<file path="src/rtl/mips_pkg.sv">
// Shared definitions for the MIPS fetch stage: fetch FSM states, the NOP
// encoding, the PC increment, the default reset PC and a PC helper.
package mips_pkg;

    typedef enum logic [1:0] {
        S_IDLE = 2'd0,
        S_REQ  = 2'd1,
        S_WAIT = 2'd2,
        S_HOLD = 2'd3
    } fetch_state_e;

    localparam logic [31:0] MIPS_NOP         = 32'h0000_0000;
    localparam logic [31:0] PC_INC           = 32'd4;
    localparam logic [31:0] DEFAULT_RESET_PC = 32'h0000_0000;
    localparam logic [31:0] PC_ALIGN_MASK    = 32'hFFFF_FFFC;

    // Sequential PC; 32-bit unsigned arithmetic wraps naturally.
    function automatic logic [31:0] pc_next(input logic [31:0] pc);
        pc_next = pc + PC_INC;
    endfunction

endpackage

</file>
<file path="src/rtl/fetch_unit_if.sv">
// Instruction-memory bus: one valid/ready request channel and a response
// channel without back-pressure. master = fetch unit, slave = memory.
interface fetch_unit_if;

    logic        imem_req_valid;
    logic        imem_req_ready;
    logic [31:0] imem_addr;
    logic        imem_rsp_valid;
    logic [31:0] imem_rsp_data;

    modport master (
        output imem_req_valid,
        output imem_addr,
        input  imem_req_ready,
        input  imem_rsp_valid,
        input  imem_rsp_data
    );

    modport slave (
        input  imem_req_valid,
        input  imem_addr,
        output imem_req_ready,
        output imem_rsp_valid,
        output imem_rsp_data
    );

endinterface

</file>
<file path="src/rtl/if_id_reg.sv">
// IF/ID pipeline register plus a one-entry hold buffer used when a fetch
// response arrives while decode is stalled on a valid entry.
// Optional build macro IFETCH_ALIGN_CHECK_EN adds a misalign flag to entries.
module if_id_reg
    import mips_pkg::*;
#(
    parameter logic [31:0] RESET_PC = DEFAULT_RESET_PC
) (
    input  logic        clk,
    input  logic        rst_n,
    input  logic        flush,
    input  logic        load,
    input  logic        park,
    input  logic        unpark,
    input  logic        stall,
    input  logic [31:0] in_instr,
    input  logic [31:0] in_pc,
`ifdef IFETCH_ALIGN_CHECK_EN
    input  logic        in_misalign,
    output logic        if_misalign,
`endif
    output logic        if_valid,
    output logic [31:0] if_instr,
    output logic [31:0] if_pc,
    output logic [31:0] if_pc_plus4
);

    logic        hold_valid_r;
    logic [31:0] hold_instr_r;
    logic [31:0] hold_pc_r;
`ifdef IFETCH_ALIGN_CHECK_EN
    logic        hold_misalign_r;
`endif

    // IF/ID slot: flush beats load, load beats unpark, otherwise consume.
    always_ff @(posedge clk or negedge rst_n) begin
        if (!rst_n) begin
            if_valid    <= 1'b0;
            if_instr    <= MIPS_NOP;
            if_pc       <= RESET_PC;
            if_pc_plus4 <= pc_next(RESET_PC);
`ifdef IFETCH_ALIGN_CHECK_EN
            if_misalign <= 1'b0;
`endif
        end else if (flush) begin
            if_valid    <= 1'b0;
`ifdef IFETCH_ALIGN_CHECK_EN
            if_misalign <= 1'b0;
`endif
        end else if (load) begin
            if_valid    <= 1'b1;
            if_instr    <= in_instr;
            if_pc       <= in_pc;
            if_pc_plus4 <= pc_next(in_pc);
`ifdef IFETCH_ALIGN_CHECK_EN
            if_misalign <= in_misalign;
`endif
        end else if (unpark && hold_valid_r) begin
            if_valid    <= 1'b1;
            if_instr    <= hold_instr_r;
            if_pc       <= hold_pc_r;
            if_pc_plus4 <= pc_next(hold_pc_r);
`ifdef IFETCH_ALIGN_CHECK_EN
            if_misalign <= hold_misalign_r;
`endif
        end else if (if_valid && !stall) begin
            if_valid    <= 1'b0;
        end
    end

    // Hold buffer: parks one response while the slot is blocked.
    always_ff @(posedge clk or negedge rst_n) begin
        if (!rst_n) begin
            hold_valid_r    <= 1'b0;
            hold_instr_r    <= MIPS_NOP;
            hold_pc_r       <= RESET_PC;
`ifdef IFETCH_ALIGN_CHECK_EN
            hold_misalign_r <= 1'b0;
`endif
        end else if (flush) begin
            hold_valid_r    <= 1'b0;
        end else if (park) begin
            hold_valid_r    <= 1'b1;
            hold_instr_r    <= in_instr;
            hold_pc_r       <= in_pc;
`ifdef IFETCH_ALIGN_CHECK_EN
            hold_misalign_r <= in_misalign;
`endif
        end else if (unpark) begin
            hold_valid_r    <= 1'b0;
        end
    end

endmodule

</file>
<file path="src/rtl/fetch_unit.sv">
// MIPS instruction-fetch stage: owns the PC, issues one imem request at a
// time, fills the IF/ID register, honours decode stall and execute redirect.
// Optional build macro IFETCH_ALIGN_CHECK_EN: misaligned PCs are not fetched;
// a NOP flagged if_misalign is delivered and fetch halts until a redirect.
module fetch_unit
    import mips_pkg::*;
#(
    parameter logic [31:0] RESET_PC = DEFAULT_RESET_PC
) (
    input  logic         clk,
    input  logic         rst_n,
    fetch_unit_if.master imem,
    input  logic         redirect_valid,
    input  logic [31:0]  redirect_pc,
    input  logic         stall,
`ifdef IFETCH_ALIGN_CHECK_EN
    output logic         if_misalign,
`endif
    output logic         if_valid,
    output logic [31:0]  if_instr,
    output logic [31:0]  if_pc,
    output logic [31:0]  if_pc_plus4
);

    fetch_state_e state_r, state_n;
    logic [31:0]  pc_r, pc_n;
    logic [31:0]  pc_out_r, pc_out_n;
    logic         drop_r, drop_n;
    logic         req_valid_s;
    logic         handshake_s;
    logic         outstanding_s;
    logic         slot_free_s;
    logic         load_s, park_s, unpark_s, flush_s;
    logic [31:0]  ld_instr_s, ld_pc_s;
`ifdef IFETCH_ALIGN_CHECK_EN
    logic         halt_r, halt_n;
    logic         ld_misalign_s;
`endif

    // Without the alignment check the low PC bits are simply cleared.
    function automatic logic [31:0] pc_align(input logic [31:0] pc);
`ifdef IFETCH_ALIGN_CHECK_EN
        pc_align = pc;
`else
        pc_align = pc & PC_ALIGN_MASK;
`endif
    endfunction

    // A request is only offered when nothing is in flight, so a redirect
    // that leaves a stale response pending drains it in S_REQ first.
`ifdef IFETCH_ALIGN_CHECK_EN
    assign req_valid_s = (state_r == S_REQ) && !drop_r && !halt_r && (pc_r[1:0] == 2'b00);
`else
    assign req_valid_s = (state_r == S_REQ) && !drop_r;
`endif
    assign handshake_s   = req_valid_s && imem.imem_req_ready;
    assign outstanding_s = (state_r == S_WAIT) || ((state_r == S_REQ) && drop_r);
    assign slot_free_s   = !if_valid || !stall;

    assign imem.imem_req_valid = req_valid_s;
    assign imem.imem_addr      = pc_r;

    // Next-state, PC update and IF/ID control; redirect overrides everything.
    always_comb begin
        state_n    = state_r;
        pc_n       = pc_r;
        pc_out_n   = pc_out_r;
        drop_n     = drop_r;
        load_s     = 1'b0;
        park_s     = 1'b0;
        unpark_s   = 1'b0;
        flush_s    = 1'b0;
        ld_instr_s = imem.imem_rsp_data;
        ld_pc_s    = pc_out_r;
`ifdef IFETCH_ALIGN_CHECK_EN
        halt_n        = halt_r;
        ld_misalign_s = 1'b0;
`endif
        if (redirect_valid && (state_r != S_IDLE)) begin
            pc_n    = pc_align(redirect_pc);
            flush_s = 1'b1;
            state_n = S_REQ;
            drop_n  = (outstanding_s && !imem.imem_rsp_valid) || handshake_s;
`ifdef IFETCH_ALIGN_CHECK_EN
            halt_n  = 1'b0;
`endif
        end else begin
            case (state_r)
                S_IDLE: begin
                    state_n = S_REQ;
                end
                S_REQ: begin
                    if (drop_r) begin
                        drop_n = !imem.imem_rsp_valid;
                    end else if (handshake_s) begin
                        pc_out_n = pc_r;
                        state_n  = S_WAIT;
`ifdef IFETCH_ALIGN_CHECK_EN
                    end else if (!halt_r && (pc_r[1:0] != 2'b00) && slot_free_s) begin
                        load_s        = 1'b1;
                        ld_instr_s    = MIPS_NOP;
                        ld_pc_s       = pc_r;
                        ld_misalign_s = 1'b1;
                        halt_n        = 1'b1;
`endif
                    end else begin
                        state_n = S_REQ;
                    end
                end
                S_WAIT: begin
                    if (imem.imem_rsp_valid) begin
                        if (drop_r) begin
                            drop_n  = 1'b0;
                            state_n = S_REQ;
                        end else if (slot_free_s) begin
                            load_s  = 1'b1;
                            pc_n    = pc_align(pc_next(pc_out_r));
                            state_n = S_REQ;
                        end else begin
                            park_s  = 1'b1;
                            pc_n    = pc_align(pc_next(pc_out_r));
                            state_n = S_HOLD;
                        end
                    end else begin
                        state_n = S_WAIT;
                    end
                end
                S_HOLD: begin
                    if (slot_free_s) begin
                        unpark_s = 1'b1;
                        state_n  = S_REQ;
                    end else begin
                        state_n  = S_HOLD;
                    end
                end
                default: begin
                    state_n = S_IDLE;
                end
            endcase
        end
    end

    // State, PC, accepted-address and drop-flag registers.
    always_ff @(posedge clk or negedge rst_n) begin
        if (!rst_n) begin
            state_r  <= S_IDLE;
            pc_r     <= pc_align(RESET_PC);
            pc_out_r <= pc_align(RESET_PC);
            drop_r   <= 1'b0;
        end else begin
            state_r  <= state_n;
            pc_r     <= pc_n;
            pc_out_r <= pc_out_n;
            drop_r   <= drop_n;
        end
    end

`ifdef IFETCH_ALIGN_CHECK_EN
    // Misalign halt flag; cleared only by a redirect.
    always_ff @(posedge clk or negedge rst_n) begin
        if (!rst_n) begin
            halt_r <= 1'b0;
        end else begin
            halt_r <= halt_n;
        end
    end
`endif

    if_id_reg #(
        .RESET_PC    (RESET_PC)
    ) u_if_id_reg (
        .clk         (clk),
        .rst_n       (rst_n),
        .flush       (flush_s),
        .load        (load_s),
        .park        (park_s),
        .unpark      (unpark_s),
        .stall       (stall),
        .in_instr    (ld_instr_s),
        .in_pc       (ld_pc_s),
`ifdef IFETCH_ALIGN_CHECK_EN
        .in_misalign (ld_misalign_s),
        .if_misalign (if_misalign),
`endif
        .if_valid    (if_valid),
        .if_instr    (if_instr),
        .if_pc       (if_pc),
        .if_pc_plus4 (if_pc_plus4)
    );

endmodule

</file>
<file path="src/flat_wrapper.sv">
// flat-port wrapper written by rule: the top's interface ports become plain ports
module fetch_unit_flat import mips_pkg::*;
#(
    parameter logic [31:0] RESET_PC = DEFAULT_RESET_PC
)
  (clk, rst_n, redirect_valid, redirect_pc, stall, if_valid, if_instr, if_pc, if_pc_plus4, imem_imem_req_valid, imem_imem_addr, imem_imem_req_ready, imem_imem_rsp_valid, imem_imem_rsp_data);
  fetch_unit_if imem_i ();
  input  logic clk;
  input  logic rst_n;
  input  logic redirect_valid;
  input  logic [31:0] redirect_pc;
  input  logic stall;
  output logic if_valid;
  output logic [31:0] if_instr;
  output logic [31:0] if_pc;
  output logic [31:0] if_pc_plus4;
  output wire logic [$bits(imem_i.imem_req_valid)-1:0] imem_imem_req_valid;
  output wire logic [$bits(imem_i.imem_addr)-1:0] imem_imem_addr;
  input wire logic [$bits(imem_i.imem_req_ready)-1:0] imem_imem_req_ready;
  input wire logic [$bits(imem_i.imem_rsp_valid)-1:0] imem_imem_rsp_valid;
  input wire logic [$bits(imem_i.imem_rsp_data)-1:0] imem_imem_rsp_data;
  assign imem_imem_req_valid = imem_i.imem_req_valid;
  assign imem_imem_addr = imem_i.imem_addr;
  assign imem_i.imem_req_ready = imem_imem_req_ready;
  assign imem_i.imem_rsp_valid = imem_imem_rsp_valid;
  assign imem_i.imem_rsp_data = imem_imem_rsp_data;
  fetch_unit #(.RESET_PC(RESET_PC)) u_core (.clk(clk), .rst_n(rst_n), .imem(imem_i), .redirect_valid(redirect_valid), .redirect_pc(redirect_pc), .stall(stall), .if_valid(if_valid), .if_instr(if_instr), .if_pc(if_pc), .if_pc_plus4(if_pc_plus4));
endmodule
</file>
<file path="config.mk">
export PLATFORM = asap7
export DESIGN_NAME = fetch_unit_flat
export DESIGN_NICKNAME = d
export VERILOG_FILES = /design/src/rtl/mips_pkg.sv /design/src/rtl/fetch_unit_if.sv /design/src/rtl/if_id_reg.sv /design/src/rtl/fetch_unit.sv /design/src/flat_wrapper.sv
export SDC_FILE = /design/constraint.sdc
export NUM_CORES = 1
export LEC_CHECK = 0
export BUFFER_PORTS_ARGS = -buffer_cell BUFx2_ASAP7_75t_R
export CAP_MARGIN = 20
export CORE_MARGIN = 1
export CORE_UTILIZATION = 38
export CORNER = TC
export DETAILED_ROUTE_END_ITERATION = 10
export HOLD_SLACK_MARGIN = 15.0
export PLACE_DENSITY = 0.68
export SLEW_MARGIN = 15
export SYNTH_ARGS = -nofsm -noshare
export SYNTH_HDL_FRONTEND = slang
export SYNTH_SLANG_ARGS = --single-unit
</file>
<file path="constraint.sdc">
# times in ps, capacitances in fF
create_clock -name clk -period 330 [get_ports clk]
set_clock_uncertainty 5 [all_clocks]
set_input_delay 49.5 -clock clk [delete_from_list [all_inputs] [get_ports clk]]
set_output_delay 49.5 -clock clk [all_outputs]
set_load 2 [all_outputs]
</file>
==> results.json, run 1 <==
{
  "status": "finished, violations left",
  "violations": "negative setup slack",
  "r2r-end": "u_core.u_if_id_reg.if_pc_plus4[23]",
  "yosys-top-cells-area": "DFFASRHQNx1 (51%), AO21x1 (5.4%), BUFx2 (4.0%)",
  "h-tree-depth": 1,
  "rows": 76,
  "wl_m3_um": 2270,
  "worstPathArrival_ps": 430,
  "maxCapViolations": 0,
  "pre_cts_slack_ps": -4.90,
  "grt_pass1_vias": 12400,
  "nets": 1856,
  "vias_per_cell": 6.94,
  "fin_area_um2": 221,
  "clkLatencyLatePin_ps": 103,
  "critical_path_class": "reg -> reg",
  "tightestPinTransition_ps": 190,
  "grt_max_degree": 83,
  "wirelength_um": 4450,
  "rsz0062_at_grt": "yes",
  "die_h_um": 22.7,
  "p_leak_nw": 177,
  "ys_types": 40,
  "ys_seq_elements": 219,
  "startpoint_type": "flip-flop",
  "seq_area_frac_synth": 0.509,
  "relSlewSlack": 0.405,
  "synth_top_area_cell": "DFFASRHQNx1",
  "first_pass_iters": 4,
  "route.detailed.wl_per_inst_um": 2.27,
  "cts_made_buffers": 28,
  "syn_area_um2": 163,
  "finalSetupTns_ps": -62.2,
  "die_area_um2": 516,
  "cts_max_path_buffers": 3,
  "clk_pin_slew_ps": 15,
  "ys_async_sr_fraction": 1.00,
  "fin_crit_sh": 1.04,
  "gp_congestion": 0.558,
  "hold_path.class": "in -> reg",
  "grt_pass1_wl_um": 6700,
  "syn2layout_area_growth_pct": 35.7,
  "vias": 13600,
  "required_ps": 416,
  "fin_ws_ps": -13.8,
  "synthCells": 1072,
  "synth_top_cell_area_share": 0.509,
  "m4_length_um": 512,
  "power_density_nw_per_um2": 13800,
  "reg2reg_from": "u_core.ld_pc_s[6]",
  "yosys_warnings": 1,
  "cts_sinks": 219,
  "fin_crit_ps": 344,
  "synthFlopType": "DFFASRHQNx1",
  "initial_core_util": 0.384,
  "syn_area_per_cell_um2": 0.152,
  "grt_usage": 0.102,
  "critPathLaunch": "u_core.ld_pc_s[6]",
  "remaining_drc_errors": 0,
  "port_buffers": 191,
  "core-area_um2": 424,
  "place_area_um2": 194,
  "fp.dieW_um": 22.7,
  "n_antenna_cell": 0,
  "drt-m2-wl_um": 1540,
  "root_buffer": "BUFx4",
  "grt.overflow.total": 0,
  "cp-endpoint": "u_core.u_if_id_reg.if_pc_plus4[23]",
  "cts_tree": "built",
  "rrSetupSlack_ps": -14,
  "worst-path-max-fanout": 5,
  "drt_iter0_markers": 428,
  "endpoint_kind": "flip-flop",
  "slew_viol_final": 0,
  "dpl.hpwl_um": 3010,
  "postRouteAntennaNets": 0,
  "io_pins": 200,
  "setup_viol": 9,
  "peakVddDrop_mv": 4.49,
  "drive_gt1_frac": 0.431,
  "rr_worst_depth": 6,
  "fmax_mhz": 2910,
  "final-hold-violation-count": 0
}
-- flip-flops by register name (all words and copies together), names as in the netlist --
name                             count
u_core.u_if_id_reg.if_valid          1
u_core.u_if_id_reg.if_instr         32
u_core.state_r                       2
u_core.u_if_id_reg.if_pc_plus4      30
u_core.u_if_id_reg.hold_valid_r      1
u_core.u_if_id_reg.hold_instr_r     32
u_core.ld_pc_s                      30
u_core.imem.imem_addr               30
u_core.drop_r                        1
u_core.u_if_id_reg.if_pc            30
u_core.u_if_id_reg.hold_pc_r        30
-- stage by stage --
step                cells  hold slack (ps)  power, W  utilization
floorplan            1295             17.8   0.00189            -
global placement     1648             50.8   0.00225        0.457
detailed placement   1648             51.6   0.00226        0.457
CTS                  1931             16.4   0.00304        0.516
global route         1958             14.6   0.00315        0.521
finish               1958             22.2   0.00305        0.521
-- synthesized netlist by cell type, types with 28 or more instances --
cell type,number
OR3x1,32
AND3x1,37
AOI21x1,29
OA21x2,56
OAI22x1,28
DFFASRHQNx1,219
NAND2x1,48
AO21x1,101
AO221x1,39
BUFx2,89
NOR2x1,66
INVx1,146
-- where the power goes --
| group | total [W] | switching [W] | internal (W) | leakage (nW) |
|---|---|---|---|---|
| Sequential | 0.00110 | 0.0000935 | 0.00100 | 39.9 |
| Combinational | 0.00122 | 0.000618 | 0.000598 | 127 |
| Clock | 0.000733 | 0.000291 | 0.000442 | 10.5 |
| Total | 0.00305 | 0.00100 | 0.00204 | 177 |
-- critical path: stages, from the launching register on --
cell and delay, ps:
DFFASRHQNx1 61, OR5x1 69, OR3x1 40, OR4x1 50, OR3x1 42, OA21x2 28
OA211x2 35
-- worst min-delay path by stage --
stage                                                    to  cells past startpoint                    from  slack [ps]
after floorplan           u_core.u_if_id_reg.if_pc_plus4[2]                      0                   rst_n          18
after global placement       u_core.u_if_id_reg.if_instr[3]                      1                   rst_n          51
after detailed placement    u_core.u_if_id_reg.if_instr[26]                      1                   rst_n          52
after CTS                   u_core.u_if_id_reg.if_instr[17]                      5  imem_imem_rsp_data[17]          16
after global routing        u_core.u_if_id_reg.if_instr[12]                      5  imem_imem_rsp_data[12]          15
final                             u_core.imem.imem_addr[13]                      5         redirect_pc[13]          22
-- metal layers --
layer	track usage	part of all wire
M7	0	0
M6	0	0
M5	0.0193	0.029
M4	0.0247	0.12
M3	0.219	0.51
M2	0.233	0.35
-- layout by cell type, fill, tap and decap left out, types with 29 or more instances in the layout --
cell type,count
BUFx2,449
OA21x2,56
AO221x1,39
AND3x1,37
TIEHIx1,219
DFFASRHQNx1,219
INVx1,145
NOR2x1,66
BUFx3,100
OR3x1,32
NAND2x1,48
AOI21x1,29
BUFx8,32
AO21x1,101
-- area by class of cell --
type | count | area [um^2]
clock buffer | 49 | 7.71
clock inverter | 1 | 0.102
fill | 2057 | 203
inverter | 146 | 6.40
multi-input combinational | 606 | 65.9
sequential | 219 | 83.0
tap | 152 | 4.43
tie | 225 | 9.84
timing repair buffer | 560 | 43.7
-- logic make-up (layout without fill, tap and decap cells) --
logic type	count (synthesis)	count (layout)	share of synthesized area
AO/OA/AOI/OAI	324	324	0.235
other	2	225	0.000537
AND/OR/NAND/NOR	254	254	0.142
flip-flops	219	219	0.509
buffers and inverters	245	756	0.0860
XOR/XNOR	28	28	0.0276
-- what timing repair did --
item / in CTS / in global routing
setup buffers: 2 / 7
hold endpoints to repair: 292 / 20
hold buffers: 231 / 20
pin swaps: 12 / 12
cloned: 0 / 0
gates resized for setup: 0 / 4
setup endpoints to repair: 10 / 45
Power figures use the tool's default switching activity.
==> inputs of run 2 (changes only) <==
- CORE_MARGIN: 1 -> 2.5
- CORE_UTILIZATION: 38 -> 45
- PLACE_DENSITY: 0.68 -> 0.77
==> results.json, run 2 (synthesis gave the netlist of run 1 again) <==
{
  "status": "finished, violations left",
  "violations": "negative setup slack",
  "clkLatencyLatePin_ps": 103,
  "power.internal_w": 0.00197,
  "worst-path-max-fanout": 5,
  "mostFrequentLayoutCells": "BUFx2 (424), DFFASRHQNx1 (219), TIEHIx1 (219), INVx1 (145), BUFx3 (108)",
  "pwr-share-seq": 0.369,
  "p_sw_frac": 0.339,
  "core-area_um2": 353,
  "wirelength_um": 4730,
  "cts_sinks": 219,
  "comb_power_share": 0.414,
  "cts_max_path_buffers": 3,
  "slowest_delay_ps": 70,
  "startpoint_type": "flip-flop",
  "cpMaxStageDelayCell": "OR5x1",
  "endpoint_kind": "flip-flop",
  "final-hold-violation-count": 0,
  "final_common_cell": "BUFx2",
  "remaining_drc_errors": 0,
  "fill_cells": 1623,
  "gp_congestion": 0.571,
  "vias": 13700,
  "rows": 69,
  "die_area_um2": 577,
  "grt_max_degree": 76,
  "worstPathArrival_ps": 424,
  "grt_pass1_vias": 12400,
  "io_pins": 200,
  "cp_common_cell": "OR3x1",
  "fin_ws_ps": -8.50,
  "grt_pass1_wl_um": 7040,
  "cp_cell_sequence": "OR5x1 -> OR3x1 -> OR4x1 -> OR3x1 -> OA21x2 -> OA211x2",
  "drt-m2-wl_um": 1460,
  "grt.overflow.total": 0,
  "cts_tree": "built",
  "die_h_um": 24.0,
  "power_density_nw_per_um2": 13600,
  "hold_path.class": "in -> reg",
  "port_buffers": 191,
  "tightestPinTransition_ps": 137,
  "fmax_mhz": 2950,
  "largestRegisters": "u_core.u_if_id_reg.hold_instr_r x32, u_core.u_if_id_reg.if_instr x32",
  "critPathTopFamily": "simple AND/OR/NAND/NOR gates",
  "critical_path_class": "reg -> reg",
  "seq_area_um2": 83.0,
  "peakVddDrop_mv": 4.25,
  "syn2layout_area_growth_pct": 34.6,
  "drt_iter0_markers": 430,
  "place_area_um2": 194,
  "slew_viol_final": 0,
  "fp.dieW_um": 24.0,
  "nets": 1839,
  "m4_length_um": 747,
  "fin_crit_sh": 1.03,
  "fin_cells": 1924,
  "relSlewSlack": 0.571,
  "vias_per_cell": 7.12,
  "setup_viol": 14,
  "multiInputGateArea_um2": 66.4,
  "rsz0062_at_grt": "yes",
  "fin_crit_ps": 338,
  "fin_area_um2": 219,
  "cts_made_buffers": 28,
  "initial_core_util": 0.462,
  "p_leak_nw": 177,
  "wl_m3_um": 2350,
  "path_buf_inv": 0,
  "postRouteAntennaNets": 0,
  "root_buffer": "BUFx4",
  "dp_cells": 1635,
  "route.detailed.wl_per_inst_um": 2.46,
  "clk_pin_slew_ps": 16,
  "p_clk_frac": 0.217,
  "n_antenna_cell": 0,
  "drive_gt1_frac": 0.428,
  "p_switching_w": 0.00101,
  "first_pass_iters": 4,
  "grt_usage": 0.0936,
  "dpl.hpwl_um": 3210,
  "holdWs_ps": 20.5,
  "required_ps": 415,
  "h-tree-depth": 1,
  "maxCapViolations": 0
}
## run 2: tightest hold or removal path: stages
cell	delay, ps
BUFx2	15
BUFx2	18
BUFx2	17
BUFx2	18
AO21x1	21
## run 2: path summary, 6_finish.rpt
check | cells past startpoint | end | slack (ps) | startpoint
setup reg to reg | 6 | u_core.u_if_id_reg.if_pc_plus4[23] | -8 | u_core.ld_pc_s[6]
setup / recovery | 6 | u_core.u_if_id_reg.if_pc_plus4[23] | -8 | u_core.ld_pc_s[6]
min in group asynchronous | 6 | u_core.u_if_id_reg.hold_pc_r[17] | 34 | rst_n
hold reg to reg | 1 | u_core.u_if_id_reg.if_pc_plus4[2] | 54 | u_core.u_if_id_reg.if_pc_plus4[2]
hold / removal | 5 | u_core.u_if_id_reg.hold_instr_r[21] | 20 | imem_imem_rsp_data[21]
max in group asynchronous | 6 | u_core.u_if_id_reg.if_pc_plus4[2] | 200 | rst_n
## run 2: power by group through the flow
stage | combinational (W) | sequential, W | clock (W)
after global routing | 0.00129 | 0.00111 | 0.000676
final | 0.00123 | 0.00110 | 0.000647
after detailed placement | 0.00116 | 0.00111 | 0
after CTS | 0.00122 | 0.00110 | 0.000646
after floorplan | 0.000783 | 0.00111 | 0
after global placement | 0.00115 | 0.00111 | 0
## run 2: timing repair
action / 4_1_cts / 5_1_grt
hold buffers: 218 / 7
pin swaps: 13 / 18
hold endpoints to repair: 174 / 32
setup buffers: 4 / 12
setup endpoints to repair: 8 / 44
cloned: 0 / 2
## run 2: layout make-up
type	count	share of cell area
Clock buffer	45	0.0294
Multi-Input combinational cell	606	0.303
Timing Repair Buffer	543	0.196
Sequential cell	219	0.378
Tap cell	138	0.0183
Clock inverter	2	0.000798
Tie cell	225	0.0449
Inverter	146	0.0292
## run 2: per-stage QoR
step	TNS, ps	utilization	total power [W]	worst slack, ps
3_5_place_dp	-2.16	0.549	0.00227	-2.10
6_report	-57.7	0.621	0.00298	-8.50
3_3_place_gp	-1.11	0.549	0.00226	-1.11
4_1_cts	-19.5	0.614	0.00296	-7.16
5_1_grt	-124	0.621	0.00308	-14.6
2_1_floorplan	-239	-	0.00189	-36.9
## run 2: layer usage
metal  global-route usage  vias up
M7                      0        -
M6                      0        0
M5                 0.0231        2
M4                 0.0343      166
M3                  0.196     1229
M2                  0.201     7470
M1                      -     4825
==> inputs of run 3 (changes only) <==
- ABC_AREA: not set -> 1
- PLACE_DENSITY: 0.77 -> 0.74
- SETUP_SLACK_MARGIN: not set -> 2.0
- clock period: 330 -> 360 ps (I/O delays scaled with it)
==> results.json, run 3 <==
{
  "core-area_um2": 382,
  "root_buffer": "BUFx4",
  "vias": 13600,
  "synth_commonest_cells": "NOR2x1 (243), DFFASRHQNx1 (219), INVx1 (196)",
  "io_pins": 200,
  "grt_usage": 0.0894,
  "maxCapViolations": 0,
  "fin_crit_ps": 355,
  "vias_per_cell": 6.80,
  "synth_top_area_cell": "DFFASRHQNx1",
  "grt.overflow.total": 0,
  "yosys-top-cells-area": "DFFASRHQNx1 (47%), NOR2x1 (12%), AO21x1 (6.2%)",
  "hold_path.class": "in -> reg",
  "relSlewSlack": 0.366,
  "critical_path_class": "reg -> reg",
  "power_density_nw_per_um2": 10900,
  "drt_iter0_markers": 349,
  "critPathLaunch": "u_core.state_r[1]",
  "cp.depth": 9,
  "initial_core_util": 0.457,
  "syn_area_per_cell_um2": 0.140,
  "fin_cells": 2003,
  "route.detailed.wl_per_inst_um": 2.31,
  "tightestPinTransition_ps": 203,
  "synthCells": 1245,
  "rows": 72,
  "final-hold-violation-count": 0,
  "grt_pass1_vias": 12700,
  "ys_seq_elements": 219,
  "wl_m3_um": 2350,
  "fmax_mhz": 2810,
  "fin_area_um2": 222,
  "postRouteAntennaNets": 0,
  "first_pass_iters": 4,
  "worstHoldPathCells": 5,
  "seq_area_frac_synth": 0.475,
  "cp-endpoint": "u_core.u_if_id_reg.hold_instr_r[25]",
  "largestRegisters": "u_core.u_if_id_reg.hold_instr_r x32, u_core.u_if_id_reg.if_instr x32",
  "r2r-end": "u_core.u_if_id_reg.hold_instr_r[25]",
  "p_leak_nw": 170,
  "drive_gt1_frac": 0.302,
  "port_buffers": 191,
  "rrSetupSlack_ps": 5,
  "slew_viol_final": 0,
  "cts_made_buffers": 27,
  "nets": 1912,
  "grt_max_degree": 79,
  "required_ps": 433,
  "final_common_cell": "BUFx2",
  "pre_cts_slack_ps": 28.2,
  "fp.dieW_um": 24.7,
  "remaining_drc_errors": 0,
  "cts_max_path_buffers": 3,
  "fin_ws_ps": 4.75,
  "ys_types": 35,
  "yosys_warnings": 1,
  "die_h_um": 24.7,
  "die_area_um2": 610,
  "dp_cells": 1745,
  "fin_crit_sh": 0.987,
  "place_area_um2": 200,
  "mostFrequentLayoutCells": "BUFx2 (411), NOR2x1 (243), DFFASRHQNx1 (219), TIEHIx1 (219), INVx1 (195)",
  "rsz0062_at_grt": "no",
  "endpoint_kind": "flip-flop",
  "worst-path-max-fanout": 76,
  "synthFlopType": "DFFASRHQNx1",
  "setup_viol": 0,
  "wirelength_um": 4630,
  "n_antenna_cell": 0,
  "cts_sinks": 219,
  "syn2layout_area_growth_pct": 27.1,
  "slowest_delay_ps": 72,
  "gp_congestion": 0.592,
  "clkLatencyLatePin_ps": 101,
  "h-tree-depth": 1,
  "path_buf_inv": 4,
  "status": "finished clean",
  "peakVddDrop_mv": 3.73,
  "yosysMostFrequentCell": "NOR2x1",
  "worstPathArrival_ps": 429,
  "cpMaxStageDelayCell": "DFFASRHQNx1",
  "syn_area_um2": 175,
  "cts_tree": "built",
  "synth_top_cell_area_share": 0.475,
  "startpoint_type": "flip-flop",
  "drt-m2-wl_um": 1480,
  "ys_async_sr_fraction": 1.00,
  "finalSetupTns_ps": 0,
  "critPathTopFamily": "buffers and inverters",
  "grt_pass1_wl_um": 7080,
  "rr_worst_depth": 9,
  "dpl.hpwl_um": 3320,
  "cp_cell_sequence": "INVx2 -> NAND2x2 -> NOR2x1 -> INVx1 -> NOR2x1 -> BUFx24 -> NOR2x1 -> AO21x1 -> BUFx2",
  "fin_total_pwr_w": 0.00243,
  "m4_length_um": 593,
  "cp_common_cell": "NOR2x1",
  "clk_pin_slew_ps": 16,
  "fill_cells": 2016,
  "reg2reg_from": "u_core.state_r[1]"
}
[run 3: layer usage]
metal / vias to the layer above / global-route usage
M3: 999 / 0.192
M6: 0 / 0
M1: 4967 / -
M2: 7467 / 0.188
M7: - / 0
M4: 189 / 0.0296
M5: 4 / 0.0246
[run 3: per-stage QoR]
step / hold WS (ps) / utilization
final: 21.1 / 0.582
after detailed placement: 54.2 / 0.523
after floorplan: 22.3 / -
after CTS: 15.3 / 0.581
after global routing: 15.2 / 0.582
after global placement: 53.1 / 0.523
[run 3: where the power goes]
group,switching (W),internal [W],total (W)
Combinational,0.000490,0.000377,0.000867
Sequential,0.000115,0.000836,0.000952
Clock,0.000258,0.000356,0.000614
Total,0.000863,0.00157,0.00243
[run 3: how the worst min path moves through the flow]
| stage | startpoint | end | slack [ps] |
|---|---|---|---|
| 2_1_floorplan | rst_n | u_core.u_if_id_reg.if_pc_plus4[2] | 22 |
| 3_3_place_gp | u_core.u_if_id_reg.if_pc_plus4[8] | u_core.u_if_id_reg.if_pc_plus4[8] | 53 |
| 3_5_place_dp | u_core.u_if_id_reg.if_pc_plus4[6] | u_core.u_if_id_reg.if_pc_plus4[6] | 54 |
| 4_1_cts | redirect_pc[19] | u_core.imem.imem_addr[19] | 15 |
| 5_1_grt | redirect_pc[6] | u_core.imem.imem_addr[6] | 15 |
| 6_report | redirect_pc[6] | u_core.imem.imem_addr[6] | 21 |
[run 3: what timing repair did]
action	in CTS	in global routing
hold buffers	208	5
setup buffers	0	0
resized for setup	0	1
endpoints found under the setup margin	0	19
endpoints found under the hold margin	215	6
[run 3: cells by family (layout without fill, tap and decap cells)]
logic type | Yosys count | after routing | synth area share
AO/OA/AOI/OAI | 311 | 311 | 0.201
XOR/XNOR | 28 | 28 | 0.0257
buffers and inverters | 286 | 677 | 0.0894
flip-flops | 219 | 219 | 0.475
other | 2 | 225 | 0.000500
AND/OR/NAND/NOR | 399 | 399 | 0.209
[run 3: cell type report]
cell class              count  area, um^2  area share
well taps                 144        4.20      0.0189
repair buffers            429        33.2       0.150
multi-input cells         738        76.1       0.342
tie cells                 225        9.84      0.0443
clock buffers              45        6.87      0.0309
flip-flops and latches    219        83.0       0.374
inverters                 202        8.97      0.0403
clock inverters             1      0.0729    0.000328
[run 3: tightest hold or removal path: stages]
cell,delay [ps]
BUFx2,15
BUFx2,17
BUFx2,17
AO21x1,19
AO22x1,19
